===== config.mk =====
export PLATFORM = ihp-sg13g2
export DESIGN_NAME = qpu_exu_tiq
export DESIGN_NICKNAME = d
export VERILOG_FILES = /design/src/rtl/qpu_exu_tiq_pkg.sv /design/src/rtl/qpu_tiq_fifo.sv /design/src/rtl/qpu_exu_tiq.sv
export SDC_FILE = /design/constraint.sdc
export NUM_CORES = 1
export LEC_CHECK = 0
export ABC_AREA = 1
export BUFFER_PORTS_ARGS = -buffer_cell sg13g2_buf_2
export CAP_MARGIN = 5
export CORE_ASPECT_RATIO = 0.9
export CORE_MARGIN = 18
export CORE_UTILIZATION = 44
export DETAILED_ROUTE_END_ITERATION = 16
export SLEW_MARGIN = 20
export SYNTH_ARGS = -nofsm -noshare
export SYNTH_HDL_FRONTEND = slang
export SYNTH_HIERARCHICAL = 1
export SYNTH_SLANG_ARGS = --single-unit

===== constraint.sdc =====
create_clock -name clk -period 2.95 [get_ports clk]
set_input_delay 0.1475 -clock clk [delete_from_list [all_inputs] [get_ports clk]]
set_output_delay 0.1475 -clock clk [all_outputs]
set_load 0.02 [all_outputs]

===== src/rtl/qpu_exu_tiq_pkg.sv =====
// Shared definitions for the EXU time-instruction queue.
package qpu_exu_tiq_pkg;

    localparam int unsigned QPU_TIME_WIDTH    = 32;
    localparam int unsigned QPU_TIQ_DEPTH     = 8;
    localparam int unsigned QPU_TIQ_CNT_WIDTH = $clog2(QPU_TIQ_DEPTH) + 1;

    // Timeline state mirrors run_i directly; there is no separate state register.
    typedef enum logic {
        TIQ_IDLE = 1'b0,
        TIQ_RUN  = 1'b1
    } tiq_state_e;

endpackage : qpu_exu_tiq_pkg


===== src/rtl/qpu_tiq_fifo.sv =====
// Generic synchronous circular FIFO with flush; head data is combinational.
module qpu_tiq_fifo #(
    parameter int unsigned DEPTH = 8,
    parameter int unsigned WIDTH = 32
) (
    input  logic                       clk,
    input  logic                       rst,
    input  logic                       push_i,
    input  logic                       pop_i,
    input  logic                       flush_i,
    input  logic [WIDTH-1:0]           data_i,
    output logic [WIDTH-1:0]           head_data_c,
    output logic [$clog2(DEPTH):0]     count_o,
    output logic                       full_o,
    output logic                       empty_o
);

    localparam int unsigned PTR_W = $clog2(DEPTH);
    localparam int unsigned CNT_W = PTR_W + 1;

    logic [PTR_W-1:0] wptr_q, wptr_d;
    logic [PTR_W-1:0] rptr_q, rptr_d;
    logic [CNT_W-1:0] count_q, count_d;
    logic             full_q, full_d;
    logic             empty_q, empty_d;
    logic [WIDTH-1:0] mem_q [DEPTH];
    logic [WIDTH-1:0] mem_d [DEPTH];
    logic             push_c;
    logic             pop_c;

    // Pointer and occupancy next-state; flush wins, a push while full is dropped.
    always_comb begin
        push_c  = push_i & ~full_q;
        pop_c   = pop_i & ~empty_q;
        wptr_d  = wptr_q;
        rptr_d  = rptr_q;
        count_d = count_q;
        if (flush_i) begin
            wptr_d  = '0;
            rptr_d  = '0;
            count_d = '0;
        end else begin
            if (push_c) wptr_d = wptr_q + PTR_W'(1);
            if (pop_c)  rptr_d = rptr_q + PTR_W'(1);
            case ({push_c, pop_c})
                2'b10:   count_d = count_q + CNT_W'(1);
                2'b01:   count_d = count_q - CNT_W'(1);
                default: count_d = count_q;
            endcase
        end
        full_d  = (count_d == CNT_W'(DEPTH));
        empty_d = (count_d == '0);
    end

    // Storage write; a flushed push never lands.
    always_comb begin
        mem_d = mem_q;
        if (push_c && !flush_i) mem_d[wptr_q] = data_i;
    end

    // Control registers.
    always_ff @(posedge clk) begin
        if (rst) begin
            wptr_q  <= '0;
            rptr_q  <= '0;
            count_q <= '0;
            full_q  <= 1'b0;
            empty_q <= 1'b1;
        end else begin
            wptr_q  <= wptr_d;
            rptr_q  <= rptr_d;
            count_q <= count_d;
            full_q  <= full_d;
            empty_q <= empty_d;
        end
    end

    // Storage array carries no reset; contents are qualified by count.
    always_ff @(posedge clk) begin
        mem_q <= mem_d;
    end

    assign head_data_c = mem_q[rptr_q];
    assign count_o     = count_q;
    assign full_o      = full_q;
    assign empty_o     = empty_q;

endmodule : qpu_tiq_fifo


===== src/rtl/qpu_exu_tiq.sv =====
// Time-instruction queue: buffers time points and fires each when the timeline reaches it.
module qpu_exu_tiq
    import qpu_exu_tiq_pkg::*;
#(
    parameter int unsigned DEPTH      = QPU_TIQ_DEPTH,
    parameter int unsigned TIME_WIDTH = QPU_TIME_WIDTH
) (
    input  logic                    clk,
    input  logic                    rst,
    input  logic                    tiq_wbck_i_ena,
    input  logic [TIME_WIDTH-1:0]   tiq_wbck_i_data,
    output logic                    tiq_wbck_i_ready,
    input  logic                    run_i,
    input  logic                    flush_i,
    output logic                    tiq_trig_o,
    output logic [TIME_WIDTH-1:0]   tiq_trig_time_o,
    output logic [TIME_WIDTH-1:0]   tiq_timer_o,
    output logic [$clog2(DEPTH):0]  tiq_count_o,
    output logic                    tiq_empty_o,
    output logic                    tiq_full_o,
    output logic                    tiq_late_o,
    output logic                    tiq_ovf_o
);

    logic [TIME_WIDTH-1:0] timer_q, timer_d;
    logic [TIME_WIDTH-1:0] trig_time_q, trig_time_d;
    logic                  trig_q, trig_d;
    logic                  late_q, late_d;
    logic                  ovf_q, ovf_d;
    logic [TIME_WIDTH-1:0] head_data_c;
    logic                  fifo_full;
    logic                  fifo_empty;
    logic                  push_c;
    logic                  fire_c;
    tiq_state_e            state_c;

    assign state_c = tiq_state_e'(run_i);
    assign push_c  = tiq_wbck_i_ena & ~fifo_full;
    assign fire_c  = (state_c == TIQ_RUN) & ~fifo_empty & (head_data_c <= timer_q);

    qpu_tiq_fifo #(
        .DEPTH (DEPTH),
        .WIDTH (TIME_WIDTH)
    ) u_fifo (
        .clk         (clk),
        .rst         (rst),
        .push_i      (push_c),
        .pop_i       (fire_c),
        .flush_i     (flush_i),
        .data_i      (tiq_wbck_i_data),
        .head_data_c (head_data_c),
        .count_o     (tiq_count_o),
        .full_o      (fifo_full),
        .empty_o     (fifo_empty)
    );

    // Timeline, trigger and sticky-flag next state; flush overrides everything.
    always_comb begin
        timer_d     = timer_q;
        trig_d      = 1'b0;
        trig_time_d = trig_time_q;
        late_d      = late_q;
        ovf_d       = ovf_q;
        if (flush_i) begin
            timer_d = '0;
            late_d  = 1'b0;
            ovf_d   = 1'b0;
        end else begin
            if (fire_c) begin
                trig_d      = 1'b1;
                trig_time_d = head_data_c;
                if (head_data_c < timer_q) late_d = 1'b1;
            end
            if (state_c == TIQ_RUN) begin
                if (&timer_q) ovf_d   = 1'b1;
                else          timer_d = timer_q + TIME_WIDTH'(1);
            end
        end
    end

    // Timeline and trigger registers.
    always_ff @(posedge clk) begin
        if (rst) begin
            timer_q     <= '0;
            trig_q      <= 1'b0;
            trig_time_q <= '0;
            late_q      <= 1'b0;
            ovf_q       <= 1'b0;
        end else begin
            timer_q     <= timer_d;
            trig_q      <= trig_d;
            trig_time_q <= trig_time_d;
            late_q      <= late_d;
            ovf_q       <= ovf_d;
        end
    end

    assign tiq_wbck_i_ready = ~fifo_full;
    assign tiq_full_o       = fifo_full;
    assign tiq_empty_o      = fifo_empty;
    assign tiq_trig_o       = trig_q;
    assign tiq_trig_time_o  = trig_time_q;
    assign tiq_timer_o      = timer_q;
    assign tiq_late_o       = late_q;
    assign tiq_ovf_o        = ovf_q;

endmodule : qpu_exu_tiq


After elaboration in Yosys (flattened, before gate mapping)
Cells that the tools add are included.
W data, S select, Z words.
- bits in registers: 335
- input bits: 37
- logic and storage cells: 61
- $add $sub $neg: 5
- $lt $le $gt $ge: 5
- equality and inequality tests: 3
- mux-type cells: 9
- bitwise logic cells: 11
- reductions and logical operators: 10
- operators with widths (kind ; number):
    $bwmux W256 ; 1
    $bmux W32 S3 ; 1
    $demux W32 S3 ; 1
    $mux W32 ; 3
    $reduce_and A33 Y1 ; 1
    $add A32 B1 Y32 const B ; 1
    $le A32 B32 Y1 ; 1
    $lt A32 B32 Y1 ; 1
    $reduce_and A32 Y1 ; 1
    $ge A4 B4 Y1 const B ; 2
    $not A3 Y4 ; 2
    $pmux W4 S2 ; 1
    $add A3 B1 Y3 const B ; 2
    $reduce_and A2 Y1 ; 3
    $and A1 B1 Y1 ; 5
    $add A4 B1 Y4 const B ; 1
    $eq A4 B4 Y1 const B ; 1
    $logic_not A4 Y1 ; 1
    $lt A4 B1 Y1 const B ; 1
    $mux W4 ; 1
    $not A1 Y1 ; 4
    $sub A4 B1 Y4 const B ; 1
    $eq A2 B1 Y1 const B ; 1
    $eq A2 B2 Y1 const B ; 1
    4 further kinds ; 5

Logic depth before layout (Yosys ltp)
Gate-level depths: netlist of the first run.
- depth after elaboration: 11
- depth in mapped cells: 31
- gate-level depth less buffers: 28

Cells and area by module
The synthesis of the first run kept the hierarchy.
- by module, submodules not included (module ; times used ; cells each ; area each (um2) ; seq. area each (um2)):
    qpu_tiq_fifo ; 1 ; 1288 ; 22366.7 ; 13129.0
    qpu_exu_tiq ; 1 ; 524 ; 7157.2 ; 3282.2

Worst setup path after synthesis of the first run
OpenSTA, ideal clock, no wires.
- path kind: reg2reg
- start: reg u_fifo.rptr_q[0]
- end: reg u_fifo.empty_q, in the netlist u_fifo/empty_o
- arrival: 2447 ps
- data required time: 2829 ps
- slack: 383 ps
- cell stages (with the launch flop): 27
- period minus slack after synthesis: 2567 ps
- cells stage by stage: dfrbpq_1 > buf_2 > buf_4 > buf_2 > mux2_1 > a22oi_1 > a22oi_1 > a22oi_1 > and4_1 > nand3b_1 > inv_1 > nand3_1 > nor4_1 > and3_1 > nand4_1 > nand2_1 > inv_2 > nor2_2 > nand2_2 > nor2_2 > inv_2 > nand2_1 > nand2_1 > nor2b_2 > nor3_2 > nand2_2 > a21oi_2
- word-level cells in the longest chain between the ends: 11
- elaborated cells on any way between the ends: 12
- those cells by class: 1 x order compare; 2 x eq/ne; 5 x mux; 3 x bitwise; 1 x reduce/logical
- ends and longest elaborated chain (item ; RTL line ; text):
    start: declaration ; qpu_tiq_fifo.sv:22 ; logic [PTR_W-1:0] rptr_q, rptr_d;
    start signal: assignment ; qpu_tiq_fifo.sv:71 ; rptr_q <= rptr_d;
    $not A3 Y4 (implied by the code) (*) ; qpu_tiq_fifo.sv:83 ; assign head_data_c = mem_q[rptr_q];
    $bmux W32 S3 (*) ; qpu_tiq_fifo.sv:83 ;
    $mux W32 (implied by the code) (*) (2 in a row) ; qpu_tiq_fifo.sv:83 ;
    via head_data_c[31] ; qpu_exu_tiq.sv:30 ; logic [TIME_WIDTH-1:0] head_data_c;
    $le A32 B32 Y1 (*) ; qpu_exu_tiq.sv:39 ; assign fire_c = (state_c == TIQ_RUN) & ~fifo_empty & (head_data_c <= timer_q);
    $and A1 B1 Y1 (*) ; qpu_exu_tiq.sv:39 ;
    via fire_c ; qpu_exu_tiq.sv:34 ; logic fire_c;
    $and A1 B1 Y1 (*) ; qpu_tiq_fifo.sv:34 ; pop_c = pop_i & ~empty_q;
    $eq A2 B1 Y1 / $eq A2 B2 Y1 (equally long branches) ; qpu_tiq_fifo.sv:45 ; case ({push_c, pop_c})
    $pmux W4 S2 (*) ; qpu_tiq_fifo.sv:45 ;
    $mux W4 (*) ; qpu_tiq_fifo.sv:38 ; if (flush_i) begin
    $logic_not A4 Y1 (*) ; qpu_tiq_fifo.sv:52 ; empty_d = (count_d == '0);
    end signal: assignment ; qpu_tiq_fifo.sv:74 ; empty_q <= empty_d;
    end: declaration ; qpu_tiq_fifo.sv:25 ; logic empty_q, empty_d;
Mark *: on every way through the listed nets, which the timed path passes. The rest lies on a longest branch. The select of a mux whose other input is x is not followed.
A chain may end at the register's enable or synchronous reset.

Worst setup path in the final report of the first run
Ends and elaborated chain as after synthesis.

==> metrics.yaml, run 1 <==
synth_top_cell_area_share_pct: 55.6
crit_required_ns: 3.15
clk_root_buffer_cell: "sg13g2_buf_8"
drv_fanout: 0
layout-drive-gt1-share_pct: 13.1
timing.fmax_ghz: 0.331
power.density_nw_per_um2: 299
reg2regPathDepth: 28
drc_markers: 0
finalCritPeriodShare_pct: 102
violations_in_the_final_reports: "negative setup slack"
synth_simple_gate_area_share_pct: 16.8
drt_first_iter_violations: 641
postSynthCellCount: 1812
ir_worst_vdd_mv: 6.54
final-setup-viol-count: 3
vias_in_the_first_global_route: 14300
timing.final.hold_violations: 0
detailedRoute.firstPassIterationCount: 5
max_slew_margin_pct: 77.0
worstMarginPinSlew_ns: 0.577
netlist.top_cell.by_area: "sg13g2_dfrbpq_1"
synth-compound-area-share_pct: 18.2
tritoncts_num_sinks: 335
cts_made_buffers: 51
holdCritStartpoint: "tiq_wbck_i_data[17]"
viasPerCell: 5.69
metal2_usage_pct: 22.5
design.portCount: 111
cp_slowest_cell: "sg13g2_dfrbpq_2"
timing.critical_path.fanout_max: 8
fp.dieH_um: 282
insertion_delay_ns: 0.34
gr-max-usage-layer: "Metal2"
rsz0062_at_grt: "true"
synth_most_common_cell: "sg13g2_dfrbpq_1"
vias: 14300
global_route.overflow_total: 0
status: "finished, violations left"
layout_setup_ws_ns: -0.0682
worst-setup-path-type: "reg -> reg"
yosys_most_used_dff: "sg13g2_dfrbpq_1"
utilization_pct: 56.6
worst_path_largest_cell_delay_ns: 0.23
critPathArrivalTime_ns: 3.22
detail_route.wirelength_um: 64500
synth_area_per_cell_um2: 16.3
grt.metal4_usage_pct: 0.0527
place.gp.congestion: 0.504
final.hold.worst_slack_ns: 0.134
post_synth_mux_area_share_pct: 1.11
cp-end-kind: "flip-flop"
grt_first_pass_wirelength_um: 99000
min-delay-path-class: "in -> reg"
critical_path.startpoint_type: "flip-flop"
place.port_buffers: 110
synthXorXnorAreaFrac_pct: 0.393
total_leakage_power_nw: 2010
post_route_skew_ns: 0.0148
cts_tree: "built"
pin_count_of_the_biggest_net_entering_global_routing: 9
core_um2: 66000
finalWorstPathRequiredPeriod_ns: 3.02
critPathLaunch: "u_fifo/rptr_q[0]$_SDFFE_PP0P_"
r2r_start: "u_fifo/rptr_q[0]$_SDFFE_PP0P_"
power.total_mw: 11.2
die-width_um: 309
cts.reportedPaths.clkPinSlew_ns: 0.03
place.detailed.hpwl_um: 49800
min_path_cells: 3
ys.warnings.count: 4
die_area_um2: 87100
htreeDepth: 3
area.growth.synth_to_final_pct: 26.3
ys_top_cells_by_area: "sg13g2_dfrbpq_1, sg13g2_o21ai_1, sg13g2_nand2_1"
final_cell_count_no_fill: 2518
antenna_cells: 0
setup_total_negative_slack_ns: -0.172
dominant_combinational_cell_family_by_area_after_synthesis: "compound AO/OA/AOI/OAI gates"
wl_per_cell_um: 25.6
max_cap_violations: 0
slew_viol_final: 0
finalNetCount: 2550
number_of_antenna_violations_at_the_first_check_in_global_routing: 0
synth_common_cells: "sg13g2_dfrbpq_1, sg13g2_o21ai_1, sg13g2_nand2_1"
synth-seq-area-share_pct: 55.6
initial_utilization_pct: 44.8
detail-route-antenna-nets: 0
groute.layer.metal3.usage_pct: 16.0
groute.usage.overall_pct: 9.50
well_tap_count: 0
post_synth_instance_area_um2: 29500
postSynthRegisterBits: 335
clockBufferDepth: 3
dp_cells: 2419
synth.distinct_cells: 35
rows: 64
==> through the flow <==
| step | area [µm²] | setup slack [ns] |
|---|---|---|
| floorplan | 31900 | 0.383 |
| global placement | 34200 | -0.0782 |
| detailed placement | 34200 | -0.202 |
| CTS | 36900 | 0.00721 |
| global route | 37300 | -0.300 |
| finish | 37300 | -0.0682 |
==> registers in the layout (all words and copies together) (netlist names) <==
| name | cells |
|---|---|
| u_fifo/mem_q | 256 |
| tiq_timer_o | 32 |
| tiq_trig_time_o | 32 |
| u_fifo/count_o | 4 |
| u_fifo/rptr_q | 3 |
| u_fifo/wptr_q | 3 |
| tiq_late_o | 1 |
| tiq_ovf_o | 1 |
| tiq_trig_o | 1 |
| u_fifo/empty_o | 1 |
| u_fifo/full_o | 1 |
==> cell usage in the layout, fill, tap and decap left out, drive strengths merged <==
cell type | synthesis | final
nor4 | 11 | 11
a21oi | 116 | 116
and4 | 1 | 1
nor2 | 81 | 81
o21ai | 329 | 329
nand3b | 4 | 4
inv | 179 | 180
nor3 | 25 | 25
xnor2 | 8 | 8
nand3 | 48 | 48
buf | 118 | 488
a221oi | 48 | 48
tiehi | 2 | 335
nand2b | 50 | 50
dlygate4sd3 | 0 | 2
nand4 | 4 | 4
nand2 | 352 | 352
nor2b | 26 | 26
and3 | 2 | 2
mux2 | 18 | 18
a21o | 6 | 6
and2 | 2 | 2
dfrbpq | 335 | 335
a22oi | 47 | 47
==> critical path: cells and delay by family (launching register included) <==
kind            cells  cell delay [ns]
simple gates       13             1.33
xor+xnor            1             0.12
compound gates      7             0.65
buf+inv             7             0.54
flops               1             0.23
==> where the power goes <==
part	internal (mW)	switching, mW	total, mW
sequential	6.45	0.0824	6.53
combinational	0.275	0.405	0.680
clock	2.57	1.37	3.95
total	9.30	1.86	11.2
==> metal layers <==
metal,vias up,routed length (µm)
Metal3,336,29100
Metal5,-,27
Metal4,4,2030
Metal1,7430,-
Metal2,6557,33400
==> path summary, 6_finish.rpt <==
path	slack (ns)	end
worst max-delay path	-0.07	u_fifo/empty_o$_SDFF_PP1_
worst min-delay path	0.13	u_fifo/mem_q[17]$_DFFE_PP_
worst max register to register	-0.07	u_fifo/empty_o$_SDFF_PP1_
worst min register to register	0.29	u_fifo/mem_q[242]$_DFFE_PP_
==> repair_timing <==
action                                  4_1_cts  5_1_grt
gates resized for setup                       9       35
pin swaps                                     9       20
hold buffers                                  2        0
setup buffers                                19       22
endpoints found under the hold margin         2        0
endpoints found under the setup margin       30       66
==> kinds of logic (layout without fill, tap and decap cells) <==
family / Yosys count / after routing
DFF: 335 / 335
buffers and inverters: 297 / 670
and+or+nand+nor: 606 / 606
other: 2 / 335
xor gates and xnor gates: 8 / 8
muxes: 18 / 18
AOI/OAI and AO/OA: 546 / 546
==> cell type report <==
class                      instances  area [µm²]
fill                            3576       28700
sequential                       335       16400
multi-input combinational       1178       10800
timing repair buffer             433        4210
tie                              335        2430
clock buffer                      57        2390
inverter                         179        1000
clock inverter                     1        5.44
No activity file was read; power rests on OpenSTA's default activity.
==> run 2: changes to the inputs <==
- CORE_ASPECT_RATIO: 0.9 -> 0.7
- SKIP_LAST_GASP: default -> 1
==> run 2 against run 1 <==
Against the previous run: maximum frequency fell by 1.1%; global-route usage rose by 0.29 points; flip-flop and latch count did not move; critical endpoint is now tiq_late_o$_SDFFE_PP0P_; cell count rose by 0.52%; first-iteration DRC count rose by 33%; register-to-register slack got worse by 0.03 ns; the flow still finishes with violations (negative setup slack); largest cell class unchanged.
==> metrics.yaml, run 2 (synthesized netlist as in run 1, its figures left out) <==
layout_commonest_cell: "sg13g2_tiehi"
r2r-end: "tiq_late_o$_SDFFE_PP0P_"
clk_root_buffer_cell: "sg13g2_buf_16"
worst-setup-path-type: "reg -> reg"
drv_fanout: 0
r2r_start: "u_fifo/rptr_q[1]$_SDFFE_PP0P_"
drt_first_iter_violations: 854
finalCritPeriodShare_pct: 103
detailedRoute.firstPassIterationCount: 5
layout_setup_ws_ns: -0.103
ir_worst_vdd_mv: 3.88
cp-end-kind: "flip-flop"
metal3RoutedLength_um: 31200
fp.dieH_um: 253
crit_required_ns: 3.10
place.detailed.hpwl_um: 51700
cp_common_cell: "sg13g2_buf_1"
clockBufferDepth: 3
place.gp.congestion: 0.487
worstHoldEndpoint: "tiq_trig_o$_SDFF_PP0_"
max_cap_violations: 0
rsz0062_at_grt: "true"
power.total_mw: 11.4
detail_route.wirelength_um: 66900
design.portCount: 111
layout-drive-gt1-share_pct: 13.0
place.port_buffers: 110
vias_in_the_first_global_route: 14700
min_path_cells: 2
total_leakage_power_nw: 2030
max_slew_margin_pct: 81.7
cts_made_buffers: 51
slew_viol_final: 0
tritoncts_num_sinks: 335
global_route.overflow_total: 0
cts_tree: "built"
detail_route.wirelength.metal2_um: 33900
insertion_delay_ns: 0.28
reg2regPathDepth: 28
antenna_cells: 0
htreeDepth: 3
status: "finished, violations left"
grt_first_pass_wirelength_um: 102000
power.density_nw_per_um2: 305
regArea_um2: 16400
timing.critical_path.fanout_max: 3
min-delay-path-class: "in -> reg"
critPathArrivalTime_ns: 3.20
finalWorstPathRequiredPeriod_ns: 3.05
utilization_pct: 56.2
post_route_skew_ns: 0.00504
wl_per_cell_um: 26.4
worst-r2r-setup-slack_ns: -0.10
worstMarginPinSlew_ns: 0.458
holdCritStartpoint: "rst"
cp_slowest_cell: "sg13g2_a22oi_1"
metal4_length_um: 1720
multiInputGateArea_um2: 10900
most-common-layout-cells: "sg13g2_tiehi, sg13g2_dfrbpq_1, sg13g2_o21ai_1"
core_um2: 66600
finalNetCount: 2563
rows: 57
drc_markers: 0
timing.final.hold_violations: 0
post_cts_hold_buffer_count: 0
die-width_um: 346
viasPerCell: 5.68
initial_utilization_pct: 44.3
number_of_antenna_violations_at_the_first_check_in_global_routing: 0
timing.fmax_ghz: 0.328
worst_path_largest_cell_delay_ns: 0.23
final-setup-viol-count: 6
pin_count_of_the_biggest_net_entering_global_routing: 9
fill_cells: 3646
area.growth.synth_to_final_pct: 26.7
cts.reportedPaths.clkPinSlew_ns: 0.02
die_area_um2: 87300
well_tap_count: 0
groute.usage.overall_pct: 9.79
vias: 14400
violations_in_the_final_reports: "negative setup slack"
largest-register: "u_fifo/mem_q"
largest_register_ffs: 256
detail-route-antenna-nets: 0
critical_path.startpoint_type: "flip-flop"
[run 2: cell count changes in the layout (fill, tap and decap cells not counted), moves of 5 or more]
cell and change:
sg13g2_buf_1 +24, sg13g2_buf_8 -22, sg13g2_buf_16 +10, sg13g2_buf_2 +8, sg13g2_buf_4 -5
[run 2: how the worst max path moves through the flow]
stage          cells past startpoint                          start                            to  slack, ns
6_report                          28  u_fifo/rptr_q[1]$_SDFFE_PP0P_       tiq_late_o$_SDFFE_PP0P_      -0.10
5_1_grt                           27  u_fifo/rptr_q[1]$_SDFFE_PP0P_       tiq_late_o$_SDFFE_PP0P_      -0.37
4_1_cts                           27  u_fifo/rptr_q[1]$_SDFFE_PP0P_      u_fifo/full_o$_SDFF_PP0_      0.001
3_5_place_dp                      26  u_fifo/rptr_q[1]$_SDFFE_PP0P_  u_fifo/count_o[2]$_SDFF_PP0_      -0.11
3_3_place_gp                      27  u_fifo/rptr_q[1]$_SDFFE_PP0P_      u_fifo/full_o$_SDFF_PP0_      0.009
2_1_floorplan                     26  u_fifo/rptr_q[0]$_SDFFE_PP0P_     u_fifo/empty_o$_SDFF_PP1_       0.38
[run 2: stage by stage]
stage	worst slack [ns]	hold slack, ns	setup TNS [ns]	std cells	instance area, µm²
6_report	-0.103	0.0472	-0.394	2531	37400
5_1_grt	-0.374	0.0128	-6.58	2531	37400
4_1_cts	0.00124	0.00269	0	2509	37000
3_5_place_dp	-0.114	0.279	-0.341	2409	34000
3_3_place_gp	0.00897	0.276	0	2409	34000
2_1_floorplan	0.383	0.203	0	2145	31900
[run 2: timing repair]
| action | in CTS | in global routing |
|---|---|---|
| pin swaps | 13 | 27 |
| resized for setup | 13 | 38 |
| hold endpoints to repair | 0 | 0 |
| setup buffers | 43 | 27 |
| setup endpoints to repair | 5 | 69 |
[run 2: routing by layer]
metal	track usage [%]	part of all wire, %
Metal5	0	0.079
Metal2	22.9	51
Metal3	16.8	47
Metal4	0.0290	2.6
[run 2: power by group]
group | switching, mW | total (mW) | internal (mW)
Combinational | 0.415 | 0.679 | 0.264
Sequential | 0.0894 | 6.54 | 6.45
Clock | 1.39 | 4.20 | 2.81
Total | 1.90 | 11.4 | 9.53
[run 2: cell type report]
type	instances	share of cell area, %
Sequential cell	335	43.9
Clock buffer	57	6.91
Tie cell	335	6.50
Timing Repair Buffer	446	10.9
Inverter	179	2.67
Clock inverter	1	0.0146
Multi-Input combinational cell	1178	29.1
[run 2: critical path, delay by kind of cell, from the launching register on]
kind | cells | cell delay [ns]
AND/OR/NAND/NOR | 7 | 0.86
flip-flops | 1 | 0.20
buffers and inverters | 15 | 1.21
AO/OA/AOI/OAI | 6 | 0.63
==> run 3: changes to the inputs <==
- PLACE_DENSITY_LB_ADDON: default -> 0.25
==> run 3 against run 2 <==
Against the previous run: the flow still finishes with violations (negative setup slack); maximum frequency is 5.2% lower; clock skew rose by 0.0020 ns; critical path depth increased by 6; non-clock buffer count is 19 higher; via count up 0.76%; utilization up 0.48 points; power is 0.33% higher; sequential share of layout area decreased by 0.36 points; register-to-register slack worse by 0.17 ns.
==> metrics.yaml, run 3 (synthesized netlist as in run 1, its figures left out) <==
r2r_start: "u_fifo/rptr_q[0]$_SDFFE_PP0P_"
finalWorstPathRequiredPeriod_ns: 3.22
htreeDepth: 3
place.gp.congestion: 0.486
critPathArrivalTime_ns: 3.37
metal3RoutedLength_um: 31500
layout_setup_ws_ns: -0.269
initial_utilization_pct: 44.3
dpl_worst_slack_ns: -0.123
multiInputGateArea_um2: 10900
critPathLaunch: "u_fifo/rptr_q[0]$_SDFFE_PP0P_"
worstMarginPinSlew_ns: 0.606
cp_common_cell: "sg13g2_buf_1"
most-common-layout-cells: "sg13g2_tiehi, sg13g2_dfrbpq_1, sg13g2_o21ai_1"
metal4_length_um: 2180
insertion_delay_ns: 0.28
detail_route.wirelength.metal2_um: 33400
worst-setup-path-type: "reg -> reg"
fp.dieH_um: 253
detail_route.wirelength_um: 67100
timing.final.hold_violations: 0
ir_worst_vdd_mv: 12.5
detail-route-antenna-nets: 0
finalNetCount: 2582
drv_fanout: 0
crit_required_ns: 3.10
detailedRoute.firstPassIterationCount: 5
cp_slowest_cell: "sg13g2_dfrbpq_2"
wl_per_cell_um: 26.3
post_route_skew_ns: 0.00702
core_um2: 66600
power.density_nw_per_um2: 304
status: "finished, violations left"
largest_register_ffs: 256
antenna_cells: 0
rsz0062_at_grt: "true"
max_slew_margin_pct: 75.8
critical_path.startpoint_type: "flip-flop"
cts.reportedPaths.clkPinSlew_ns: 0.02
cts_made_buffers: 51
well_tap_count: 0
slew_viol_final: 0
global_route.overflow_total: 0
regArea_um2: 16400
grt_first_pass_wirelength_um: 101000
design.portCount: 111
area.growth.synth_to_final_pct: 27.8
largest-register: "u_fifo/mem_q"
post_cts_hold_buffer_count: 0
vias_in_the_first_global_route: 14600
place.port_buffers: 110
pin_count_of_the_biggest_net_entering_global_routing: 9
violations_in_the_final_reports: "negative setup slack"
power.total_mw: 11.5
total_leakage_power_nw: 2030
fill_cells: 3625
min-delay-path-class: "in -> reg"
number_of_antenna_violations_at_the_first_check_in_global_routing: 0
critical_path.top_delay_family: "buffers and inverters"
worst_path_largest_cell_delay_ns: 0.25
tritoncts_num_sinks: 335
place.detailed.hpwl_um: 51000
drt_first_iter_violations: 853
finalCritPeriodShare_pct: 109
cp-end-kind: "flip-flop"
groute.usage.overall_pct: 9.70
timing.fmax_ghz: 0.311
final-setup-viol-count: 11
holdCritStartpoint: "rst"
drc_markers: 0
cts_tree: "built"
viasPerCell: 5.68
clockBufferDepth: 3
number_of_buffer_and_inverter_instances_along_the_worst_setup_path: 29
max_cap_violations: 0
layout_commonest_cell: "sg13g2_tiehi"
rows: 57
timing.critical_path.fanout_max: 8
vias: 14500
clk_root_buffer_cell: "sg13g2_buf_16"
die_area_um2: 87300
die-width_um: 346
layout-drive-gt1-share_pct: 13.4
run 3: cell types whose count changed in the layout (fill, tap and decap cells not counted), sizes merged:
cell / before / now
buf: 503 / 522
run 3: report_power, final:
group | total (mW) | internal (mW) | switching (mW)
Clock | 4.21 | 2.81 | 1.40
Sequential | 6.54 | 6.45 | 0.0829
Combinational | 0.718 | 0.283 | 0.434
run 3: cell type report:
cell class | count | share of cell area (%)
sequential | 335 | 43.5
multi-input combinational | 1178 | 28.8
timing repair buffer | 465 | 11.7
clock buffer | 57 | 6.85
tie | 335 | 6.44
inverter | 179 | 2.67
clock inverter | 1 | 0.0144
run 3: routing by layer:
metal / track usage (%) / share of wire, % / vias up
Metal5: 0 / 0.042 / -
Metal1: - / - / 7487
Metal2: 22.2 / 50 / 6644
Metal3: 17.0 / 47 / 354
Metal4: 0.140 / 3.2 / 2
run 3: through the flow:
step	instances	TNS (ns)	util [%]	hold WS [ns]	instance area, µm²
after global placement	2408	-0.0324	51.2	0.275	34100
after global routing	2550	-10.43	56.6	0.00724	37700
after detailed placement	2408	-0.425	51.2	0.279	34100
final	2550	-1.21	56.6	0.0488	37700
after floorplan	2145	0	-	0.203	31900
after CTS	2502	0	55.6	0.00453	37000
run 3: path summary, 6_finish.rpt:
path / cells after the start / end / slack (ns)
max: 34 / tiq_trig_time_o[31]$_SDFFE_PP0P_ / -0.27
min: 2 / tiq_trig_o$_SDFF_PP0_ / 0.05
max reg2reg: 34 / tiq_trig_time_o[31]$_SDFFE_PP0P_ / -0.27
min reg2reg: 2 / u_fifo/mem_q[244]$_DFFE_PP_ / 0.29
run 3: timing repair:
action                                  CTS  global route
resized for setup                        15            45
endpoints found under the setup margin    8            72
setup buffers                            36            55
pin swaps                                 8            25
